--- src/rtl/addsub_rr_sched.sv ---
// Two-requester round-robin front end sharing one 4-bit add/sub slice.
// Each operation runs nibble-serially with a registered carry chain.
module addsub_rr_sched #(
  parameter int unsigned NIB = 4
) (
  input  logic              clk,
  input  logic              rst_n,
  input  logic              req0_valid,
  output logic              req0_ready,
  input  logic [4*NIB-1:0]  req0_a,
  input  logic [4*NIB-1:0]  req0_b,
  input  logic              req0_m,
  input  logic              req1_valid,
  output logic              req1_ready,
  input  logic [4*NIB-1:0]  req1_a,
  input  logic [4*NIB-1:0]  req1_b,
  input  logic              req1_m,
  output logic              rsp_valid,
  input  logic              rsp_ready,
  output logic [4*NIB-1:0]  rsp_sum,
  output logic              rsp_c,
  output logic              rsp_ovf,
  output logic              rsp_id
);

  localparam int unsigned W  = 4 * NIB;
  localparam int unsigned SW = (NIB > 1) ? $clog2(NIB) : 1;
  localparam logic [SW-1:0] LastStep = SW'(NIB - 1);

  typedef enum logic [1:0] {StIdle, StRun, StDone} state_e;

  state_e        state_q, state_d;
  logic          prio_q, prio_d;
  logic [SW-1:0] step_q, step_d;
  logic          carry_q, carry_d;
  logic [W-1:0]  a_q, a_d, b_q, b_d, res_q, res_d;
  logic          m_q, m_d, id_q, id_d, ovf_q, ovf_d;

  logic       any_valid, grant;
  logic [3:0] a_nib, b_nib, slice_sum;
  logic [4:0] slice_full;
  logic       cin, cout, c_msb;

  assign any_valid = req0_valid | req1_valid;
  // Contention goes to prio_q; a lone requester always wins.
  assign grant     = (req0_valid & req1_valid) ? prio_q : req1_valid;

  assign req0_ready = rst_n && (state_q == StIdle) && any_valid && !grant;
  assign req1_ready = rst_n && (state_q == StIdle) && any_valid && grant;

  always_comb begin
    a_nib = '0;
    b_nib = '0;
    for (int i = 0; i < int'(NIB); i++) begin
      if (step_q == SW'(i)) begin
        a_nib = a_q[4*i +: 4];
        b_nib = b_q[4*i +: 4] ^ {4{m_q}};
      end
    end
  end

  assign cin        = (step_q == '0) ? m_q : carry_q;
  assign slice_full = {1'b0, a_nib} + {1'b0, b_nib} + {4'b0, cin};
  assign slice_sum  = slice_full[3:0];
  assign cout       = slice_full[4];
  // Carry into the slice MSB recovered from the MSB sum bit and its operands.
  assign c_msb      = a_nib[3] ^ b_nib[3] ^ slice_sum[3];

  always_comb begin
    state_d = state_q;
    prio_d  = prio_q;
    step_d  = step_q;
    carry_d = carry_q;
    a_d     = a_q;
    b_d     = b_q;
    m_d     = m_q;
    id_d    = id_q;
    res_d   = res_q;
    ovf_d   = ovf_q;
    unique case (state_q)
      StIdle: begin
        if (any_valid) begin
          a_d     = grant ? req1_a : req0_a;
          b_d     = grant ? req1_b : req0_b;
          m_d     = grant ? req1_m : req0_m;
          id_d    = grant;
          res_d   = '0;
          step_d  = '0;
          prio_d  = ~grant;
          state_d = StRun;
        end
      end
      StRun: begin
        for (int i = 0; i < int'(NIB); i++) begin
          if (step_q == SW'(i)) res_d[4*i +: 4] = slice_sum;
        end
        carry_d = cout;
        if (step_q == LastStep) begin
          ovf_d   = c_msb ^ cout;
          state_d = StDone;
        end else begin
          step_d = step_q + 1'b1;
        end
      end
      StDone: begin
        if (rsp_ready) state_d = StIdle;
      end
      default: state_d = StIdle;
    endcase
  end

  always_ff @(posedge clk) begin
    if (!rst_n) begin
      state_q <= StIdle;
      prio_q  <= 1'b0;
      step_q  <= '0;
      carry_q <= 1'b0;
      a_q     <= '0;
      b_q     <= '0;
      m_q     <= 1'b0;
      id_q    <= 1'b0;
      res_q   <= '0;
      ovf_q   <= 1'b0;
    end else begin
      state_q <= state_d;
      prio_q  <= prio_d;
      step_q  <= step_d;
      carry_q <= carry_d;
      a_q     <= a_d;
      b_q     <= b_d;
      m_q     <= m_d;
      id_q    <= id_d;
      res_q   <= res_d;
      ovf_q   <= ovf_d;
    end
  end

  assign rsp_valid = rst_n && (state_q == StDone);
  assign rsp_sum   = res_q;
  assign rsp_c     = carry_q;
  assign rsp_ovf   = ovf_q;
  assign rsp_id    = id_q;

endmodule

--- config.mk ---
export PLATFORM = asap7
export DESIGN_NAME = addsub_rr_sched
export DESIGN_NICKNAME = d
export VERILOG_FILES = /design/src/rtl/addsub_rr_sched.sv
export SDC_FILE = /design/constraint.sdc
export NUM_CORES = 1
export LEC_CHECK = 0
export ABC_AREA = 1
export BUFFER_PORTS_ARGS = -buffer_cell BUFx4_ASAP7_75t_R
export CAP_MARGIN = 0
export CELL_PAD_IN_SITES_DETAIL_PLACEMENT = 1
export CELL_PAD_IN_SITES_GLOBAL_PLACEMENT = 2
export CORE_ASPECT_RATIO = 1.1
export CORE_MARGIN = 2
export CORE_UTILIZATION = 35
export CORNER = BC
export CTS_BUF_LIST = BUFx4_ASAP7_75t_R
export DETAILED_ROUTE_END_ITERATION = 12
export PLACE_DENSITY = 0.93
export SYNTH_ARGS = -nofsm -noshare
export SYNTH_HDL_FRONTEND = slang
export SYNTH_SLANG_ARGS = --single-unit
export TNS_END_PERCENT = 50
--- constraint.sdc ---
# times in ps, capacitances in fF
create_clock -name clk -period 340 [get_ports clk]
set_clock_uncertainty 20 [all_clocks]
set_input_delay 34 -clock clk [delete_from_list [all_inputs] [get_ports clk]]
set_output_delay 34 -clock clk [all_outputs]
set_load 1 [all_outputs]
==> Yosys cells after proc, flatten, opt, wreduce, memory -nomap -nowiden <==
Cells that the tools add are included.
{ "totals": {"ff_bits": 57, "input_bits": 71} }
{ "classes": {"eq_ne": 12, "n_mux": 26, "bitwise_logic": 10, "add_sub_neg": 3, "reduce_logical": 17} }
{ "op_table": {"columns": ["cell", "count"], "rows": [
  ["$mux W16", 3],
  ["$mux W4", 12],
  ["$pmux W16 S2", 1],
  ["$reduce_and A3 Y1", 6],
  ["$xor A4 B4 Y4", 4],
  ["$ne A2 B2 Y1 const B", 7],
  ["$mux W2", 5],
  ["$eq A2 B2 Y1 const B", 3],
  ["$pmux W2 S3", 1],
  ["$add A4 B4 Y5", 1],
  ["$add A5 B1 Y5", 1],
  ["$logic_and A1 B1 Y1", 5],
  ["$eq A2 B1 Y1 const B", 2],
  ["$logic_not A2 Y1", 2],
  ["$pmux W2 S2", 1],
  ["$reduce_and A2 Y1", 2],
  ["$mux W1", 3],
  ["$xor A1 B1 Y1", 3],
  ["$add A2 B1 Y2 const B", 1],
  ["$reduce_bool A2 Y1", 1],
  ["$and A1 B1 Y1", 1],
  ["$logic_not A1 Y1", 1],
  ["$not A1 Y1", 1],
  ["$or A1 B1 Y1", 1]
]} }

==> Logic depth before layout (Yosys ltp) <==
Gate-level depths: netlist of run 1.
{ "depth": {"depth_word": 9, "mapped_depth": 13, "mapped_depth_nobuf": 12} }

==> Worst setup path before layout of run 1 <==
OpenSTA, ideal clock, no wires.
{ "synth_path": {"path_kind": "register to register", "start": "register step_q[1]", "end": "register res_q[13], in the netlist rsp_sum[13]", "path_stages_with_launch": 11, "arrival_ps": 286.8, "setup_slack_ps": 23.1, "cell_sequence": "DFFHQNx1 -> BUFx12f -> NAND2x2 -> INVx5 -> AO22x1 -> AND2x2 -> OR4x1 -> FAx1 -> FAx1 -> AO21x1 -> OA211x2"} }
{ "synth_between": {"elab_chain_len": 9, "word_cells_on_any_way": 19, "classes_between": "add/sub: 2; eq/ne: 4; mux: 11; reduce/logical: 2"} }
{ "synth_rtl": {"columns": ["element", "line", "rtl"], "rows": [
  ["start, declared", "34", "logic [SW-1:0] step_q, step_d;"],
  ["start signal, assigned", "127", "step_q <= step_d;"],
  ["$logic_not A2 Y1", "55, 62", null],
  ["$mux W4 (4 in series)", "55", "if (step_q == SW'(i)) begin"],
  ["$add A4 B4 Y5", "63", "assign slice_full = {1'b0, a_nib} + {1'b0, b_nib} + {4'b0, cin};"],
  ["$add A5 B1 Y5", "63", null],
  ["$mux W4", "95", "if (step_q == SW'(i)) res_d[4*i +: 4] = slice_sum;"],
  ["$pmux W16 S2", "80", "unique case (state_q)"],
  ["end signal, assigned", "133", "res_q <= res_d;"],
  ["end, declared", "36", "logic [W-1:0] a_q, a_d, b_q, b_d, res_q, res_d;"]
]} }
Parallel ways exist; a longest one is shown, timed or not. The select of a mux whose other input is x is not followed.
A chain may end at the register's enable or synchronous reset.

==> Worst setup path in the final report of run 1 <==
{ "layout_path": {"start": "register step_q[1]", "end": "register res_q[1], in the netlist rsp_sum[1]"} }
{ "layout_between": {"elab_chain_len": 9, "word_cells_on_any_way": 19, "classes_between": "add/sub: 2; eq/ne: 4; mux: 11; reduce/logical: 2"} }
{ "layout_rtl": {"columns": ["element", "line"], "rows": [
  ["$logic_not A2 Y1", "55, 62, 95"],
  ["$mux W4 (4 in series)", "55"],
  ["$add A4 B4 Y5", "63"],
  ["$add A5 B1 Y5", "63"],
  ["$mux W4", "95"],
  ["$pmux W16 S2", "80"]
]} }
Parallel ways exist; a longest one is shown, timed or not. The select of a mux whose other input is x is not followed.

==> results of run 1 <==
## per-layer routing
| metal | vias up | global-route usage (%) | share of wire (%) |
|---|---|---|---|
| M5 | 0 | 3.58 | 6.6 |
| M2 | 2169 | 12.5 | 33 |
| M6 | 0 | 0 | 0 |
| M7 | - | 0 | 0 |
| M4 | 72 | 4.13 | 11 |
| M3 | 216 | 14.5 | 49 |
| M1 | 1609 | - | - |
## worst max-delay path by stage
stage / from / end / cells after the start
after floorplan: step_q[1]$_SDFFE_PN0P_ / rsp_sum[13]$_SDFFE_PN0P_ / 10
after global placement: step_q[1]$_SDFFE_PN0P_ / rsp_sum[9]$_SDFFE_PN0P_ / 10
after detailed placement: step_q[1]$_SDFFE_PN0P_ / rsp_sum[1]$_SDFFE_PN0P_ / 10
after CTS: state_q[0]$_SDFFE_PN0P_ / req0_ready / 6
after global routing: state_q[0]$_SDFFE_PN0P_ / req0_ready / 6
final: step_q[1]$_SDFFE_PN0P_ / rsp_sum[1]$_SDFFE_PN0P_ / 10
## cells in the final DEF (no fill, tap or decap), drive strengths merged, types with 9 or more instances in the layout
cell type,n
BUF,206
INV,84
DFFHQN,57
AO21,45
AO32,22
NAND2,21
AOI21,20
NOR2,20
AND2,19
OAI21,11
AO221,10
OA211,9
XOR2,9
## metrics by stage
stage	hold slack (ps)	total power [mW]
floorplan	17.6	0.495
global placement	25.0	0.558
detailed placement	25.0	0.561
CTS	0.841	0.758
global route	0.0932	0.781
finish	1.85	0.758
## final cells by class
| cell class | count | share of cell area, % |
|---|---|---|
| multi-input cells | 217 | 36.9 |
| well taps | 88 | 3.91 |
| clock buffers | 9 | 1.40 |
| clock inverters | 7 | 0.733 |
| repair buffers | 197 | 26.2 |
| flip-flops and latches | 57 | 25.3 |
| inverters | 77 | 5.49 |
## critical path: stages (launching register included)
cell	delay (ps)
DFFHQNx1	59
NAND2x2	24
INVx5	11
AO22x1	21
AND2x2	15
OR4x1	28
FAx1	32
FAx1	41
BUFx3	21
AO21x1	15
OA211x2	25
## registers in the layout, indices dropped and copies added, names as in the netlist
signal,count
state_q,2
rsp_sum,16
prio_q,1
rsp_id,1
m_q,1
step_q,2
b_q,16
rsp_c,1
rsp_ovf,1
a_q,16
## what timing repair did
| action | in CTS | in global routing |
|---|---|---|
| setup buffers | 0 | 0 |
| hold buffers | 95 | 1 |
| hold endpoints to repair | 32 | 1 |
| endpoints found under the setup margin | 0 | 0 |
## cell families (layout without fill, tap and decap cells)
kind of cell | after synthesis | count (layout) | synth area share (%)
compound gates | 134 | 134 | 31.8
buf+inv | 95 | 290 | 11.9
simple gates | 67 | 67 | 14.6
flops | 57 | 57 | 35.8
xor+xnor | 14 | 14 | 5.00
fa+ha+maj | 2 | 2 | 0.880
## power by group through the flow
| stage | Clock [mW] | Combinational, mW | Sequential [mW] |
|---|---|---|---|
| floorplan | 0 | 0.183 | 0.313 |
| global placement | 0 | 0.242 | 0.316 |
| detailed placement | 0 | 0.245 | 0.316 |
| CTS | 0.175 | 0.274 | 0.308 |
| global route | 0.184 | 0.289 | 0.309 |
| finish | 0.174 | 0.276 | 0.308 |
==> metrics.txt, run 1 <==
Least-Margin Pin Slew=76.6 ps; outcome=finished, final reports clean; Hold Path Sink=b_q[12]$_SDFFE_PN0P_; Post-Route Setup TNS=0 ps; nets=632; initial core utilization=35.8%; Die Span Y=16.1 um; drt pass-1 iters=4; CTS tree=done; WP data required=364 ps; DR DRC count=0; clock power share=23.0%; multi-input logic area=24.2 um^2; Reg2Reg Setup Slack=23 ps; Comb power frac=36.5%; syn nets=442; Clock Latency Late Sink=47 ps; Mapped Area=46.4 um^2; clk sinks=57; Max-Cap Viols=0; Detailed Route WL=1.42 mm; R2R Path Start=step_q[1]$_SDFFE_PN0P_; Post-Syn Instances=369; RSZ-0062 raised after global routing=false; setup violators final=0; Internal=0.510 mW; CP Data Arrival Time=341 ps; Yosys cell types=35; crit path max fanout=7; r2r endpoint=rsp_sum[1]$_SDFFE_PN0P_; drt wl/cell=2.18 um; Min Clock Period, post-route=317 ps; flops & latches, synth=57; full die area=241 um^2; FP Rows=44; Max Freq=3.16 GHz; layout cell share with drive strength beyond 1=49.5%; PD cells=11600 mW/mm^2; Vias/cell=6.24; Fillers=945; mean area per synthesized cell=0.126 um^2; HP Class=primary input to flip-flop; Antenna diodes=0; clk root buf=BUFx4; clock buffer depth=2; Async S/R FF share, synth=0%; CTS H-Tree Depth=3; I/O Buffers=92; post-route ant nets=0; post-route insts no fill=652; gr ovfl total=0; vias in the first global route=4166; count leader, synth=INVx1; first-pass GRT wire length=2.17 mm; synthesis-to-layout area growth=41.4%; fin crit share=93.2%; CTS resizes=0; Net Sw Power=0.248 mW; design area=65.6 um^2; Iter 0 DRT Violations=75; WL M2=474 um; TritonCTS buffer count=9; crit path kind=flip-flop to flip-flop; Die Wd=15.0 um; dpl hpwl=965 um; post-synthesis sequential area ratio=35.8%; YS warnings=1; wire length on M4=156 um; pre-CTS WS=19.7 ps; Max-slew headroom=76.1%; core area=130 um^2; Crit. End Element=flip-flop; worst reg-to-reg path cell count=10; Hold Crit Start=req1_b[12]; sw frac=32.7%; Worst setup SP type=flip-flop; Cells on Worst Hold Path=3; pin count of the biggest net entering global routing=41; ys flop type=DFFHQNx1; clk slew on worst S/H paths=16 ps; Seq. cell area=16.6 um^2; final core utilization=50.6%; Final Hold Vio Count=0; Post-synth top cells=INVx1 (69), DFFHQNx1 (57), AO21x1 (45); leading post-synthesis cells by cell area=DFFHQNx1 (36%), AO21x1 (8.5%), INVx1 (6.5%), AO32x1 (5.5%), AOI21x1 (5.0%); peak supply drop=3.86 mV; Final WS setup=23.1 ps; I/O Pins=93; Post-DP Area=57.2 um^2; placer congestion estimate=0.582; Tot GR Track Use=7.10%; post-synth top area share=35.8%; Placed Cells incl. Taps=540; M3 WL=694 um; post-synth top area cell=DFFHQNx1; Sequential Power Share=40.6%; Slew Viols, Final=0; via count=4066; Lkg Pwr=41.0 nW
No activity file was read; power rests on OpenSTA's default activity.
==> run 2: changes to the inputs <==
PLACE_DENSITY = not set   (was 0.93)
PLACE_DENSITY_LB_ADDON = 0.1   (was not set)
==> metrics.txt, run 2 (synthesis gave the netlist of run 1 again) <==
Hold Path Sink=a_q[13]$_SDFFE_PN0P_ (was b_q[12]$_SDFFE_PN0P_); outcome=finished, final reports clean (unchanged); clk sinks=57 (unchanged); I/O Buffers=92 (unchanged); wire length on M4=120 um (was 156 um); clk slew on worst S/H paths=15 ps (was 16 ps); DR DRC count=0 (unchanged); Final Total Pwr=0.747 mW (was 0.758 mW); CTS resizes=0 (unchanged); drt pass-1 iters=4 (unchanged); Vias/cell=6.09 (was 6.24); Hold Crit Start=req1_a[13] (was req1_b[12]); RSZ-0062 raised after global routing=false (unchanged); peak supply drop=4.45 mV (was 3.86 mV); full die area=241 um^2 (unchanged); Die Span Y=16.1 um (unchanged); fin crit share=93.9% (was 93.2%); gr ovfl total=0 (unchanged); Crit. End Element=output port (was flip-flop); HP Class=primary input to flip-flop (unchanged); FP Rows=44 (unchanged); placer congestion estimate=0.555 (was 0.582); setup violators final=0 (unchanged); Cells on Worst Hold Path=3 (unchanged); WP data required=286 ps (was 364 ps); Reg2Reg Setup Slack=24 ps (was 23 ps); most frequent cells in the layout=BUFx4 (101), BUFx2 (97), INVx1 (69), DFFHQNx1 (57), AO21x1 (45) (was BUFx4 (101), BUFx2 (96), INVx1 (69), DFFHQNx1 (57), AO21x1 (45)); Least-Margin Pin Slew=100 ps (was 76.6 ps); vias in the first global route=4010 (was 4166); Lkg Pwr=40.9 nW (was 41.0 nW); clock buffer depth=2 (unchanged); setup bufs post-CTS=0 (unchanged); core area=130 um^2 (unchanged); pin count of the biggest net entering global routing=41 (unchanged); Slew Viols, Final=0 (unchanged); Final Hold Vio Count=0 (unchanged); nets=633 (was 632); Crit path top cell by count=NOR2x2 (was FAx1); Die Wd=15.0 um (unchanged); Post-CTS Hold Fix Bufs=92 (was 95); Detailed Route WL=1.31 mm (was 1.42 mm); worst reg-to-reg path cell count=11 (was 10); CP Data Arrival Time=265 ps (was 341 ps); R2R Path Start=step_q[1]$_SDFFE_PN0P_ (unchanged); Worst path max stage delay=47 ps (was 59 ps); Clock Latency Late Sink=46 ps (was 47 ps); pre-CTS WS=21.0 ps (was 19.7 ps); layout cell share with drive strength beyond 1=49.5% (unchanged); commonest non-fill, non-tap cell in the layout=BUFx4 (unchanged); top sig layer=M5 (unchanged); CTS tree=done (unchanged); WL M2=478 um (was 474 um); Antenna diodes=0 (unchanged); CTS H-Tree Depth=3 (unchanged); Worst setup SP type=flip-flop (unchanged); Max Freq=3.13 GHz (was 3.16 GHz); synthesis-to-layout area growth=41.3% (was 41.4%); dpl hpwl=954 um (was 965 um); Max-slew headroom=68.7% (was 76.1%); I/O Pins=93 (unchanged); Post-Route Setup TNS=0 ps (unchanged); Fillers=968 (was 945); crit path max fanout=19 (was 7); slowest CP cell=DFFHQNx1 (unchanged); Max-Cap Viols=0 (unchanged); first-pass GRT wire length=2.04 mm (was 2.17 mm); PD cells=11400 mW/mm^2 (was 11600 mW/mm^2); Cell Chain, Critical Path=NAND2x1 > NOR2x2 > INVx1 > NOR2x2 > AND2x2 > BUFx4 (was NAND2x2 > INVx5 > AO22x1 > AND2x2 > OR4x1 > FAx1 > FAx1 > BUFx3 > AO21x1 > OA211x2); initial core utilization=35.8% (unchanged); post-route ant nets=0 (unchanged); TritonCTS buffer count=9 (unchanged); via count=3969 (was 4066); drt wl/cell=2.00 um (was 2.18 um); Min Clock Period, post-route=319 ps (was 317 ps); crit path kind=flip-flop to output port (was flip-flop to flip-flop); Iter 0 DRT Violations=71 (was 75); Tot GR Track Use=6.56% (was 7.10%); M3 WL=632 um (was 694 um); clk root buf=BUFx4 (unchanged); r2r endpoint=rsp_sum[6]$_SDFFE_PN0P_ (was rsp_sum[1]$_SDFFE_PN0P_); Final WS setup=20.6 ps (was 23.1 ps)
run 2: cell count changes in the layout (fill, tap and decap cells not counted), sizes merged:
| cell | delta |
|---|---|
| INV | -1 |
| BUF | +1 |
run 2: how the worst max path moves through the flow:
stage                                           to                     from
final                                   req0_ready  state_q[0]$_SDFFE_PN0P_
after global routing                    req0_ready  state_q[0]$_SDFFE_PN0P_
after CTS                               req0_ready  state_q[0]$_SDFFE_PN0P_
after detailed placement   rsp_sum[5]$_SDFFE_PN0P_   step_q[1]$_SDFFE_PN0P_
after global placement     rsp_sum[5]$_SDFFE_PN0P_   step_q[1]$_SDFFE_PN0P_
after floorplan           rsp_sum[13]$_SDFFE_PN0P_   step_q[1]$_SDFFE_PN0P_
run 2: power breakdown:
group | internal [mW] | total (mW) | switching [mW]
Sequential | 0.291 | 0.308 | 0.0167
Combinational | 0.148 | 0.275 | 0.127
Clock | 0.0690 | 0.165 | 0.0955
Total | 0.508 | 0.747 | 0.239
run 2: cell type report:
type,instances,area [um^2],share of cell area (%)
flip-flops and latches,57,16.6,25.4
clock inverters,6,0.365,0.556
repair buffers,198,17.2,26.3
clock buffers,9,0.919,1.40
inverters,77,3.60,5.49
multi-input cells,217,24.2,37.0
well taps,88,2.57,3.91
run 2: per-layer routing:
layer  up-vias  GRT usage [%]
M1        1611              -
M2        2116           12.5
M3         183           13.2
M4          59           3.47
M5           0           2.79
M6           0              0
M7           -              0
run 2: stage by stage:
step	cell area (um^2)	util, %	std cells	hold slack [ps]
floorplan	46.4	-	369	17.6
global route	65.6	50.6	652	0.523
detailed placement	57.2	44.1	540	25.2
CTS	65.2	50.3	647	0.0766
finish	65.6	50.6	652	1.86
global placement	57.2	44.1	540	25.0
run 2: critical path: cells and delay by family, from the launching register on:
family | cells | cell delay [ps]
DFF | 1 | 47
and+or+nand+nor | 4 | 112
buffers and inverters | 2 | 55
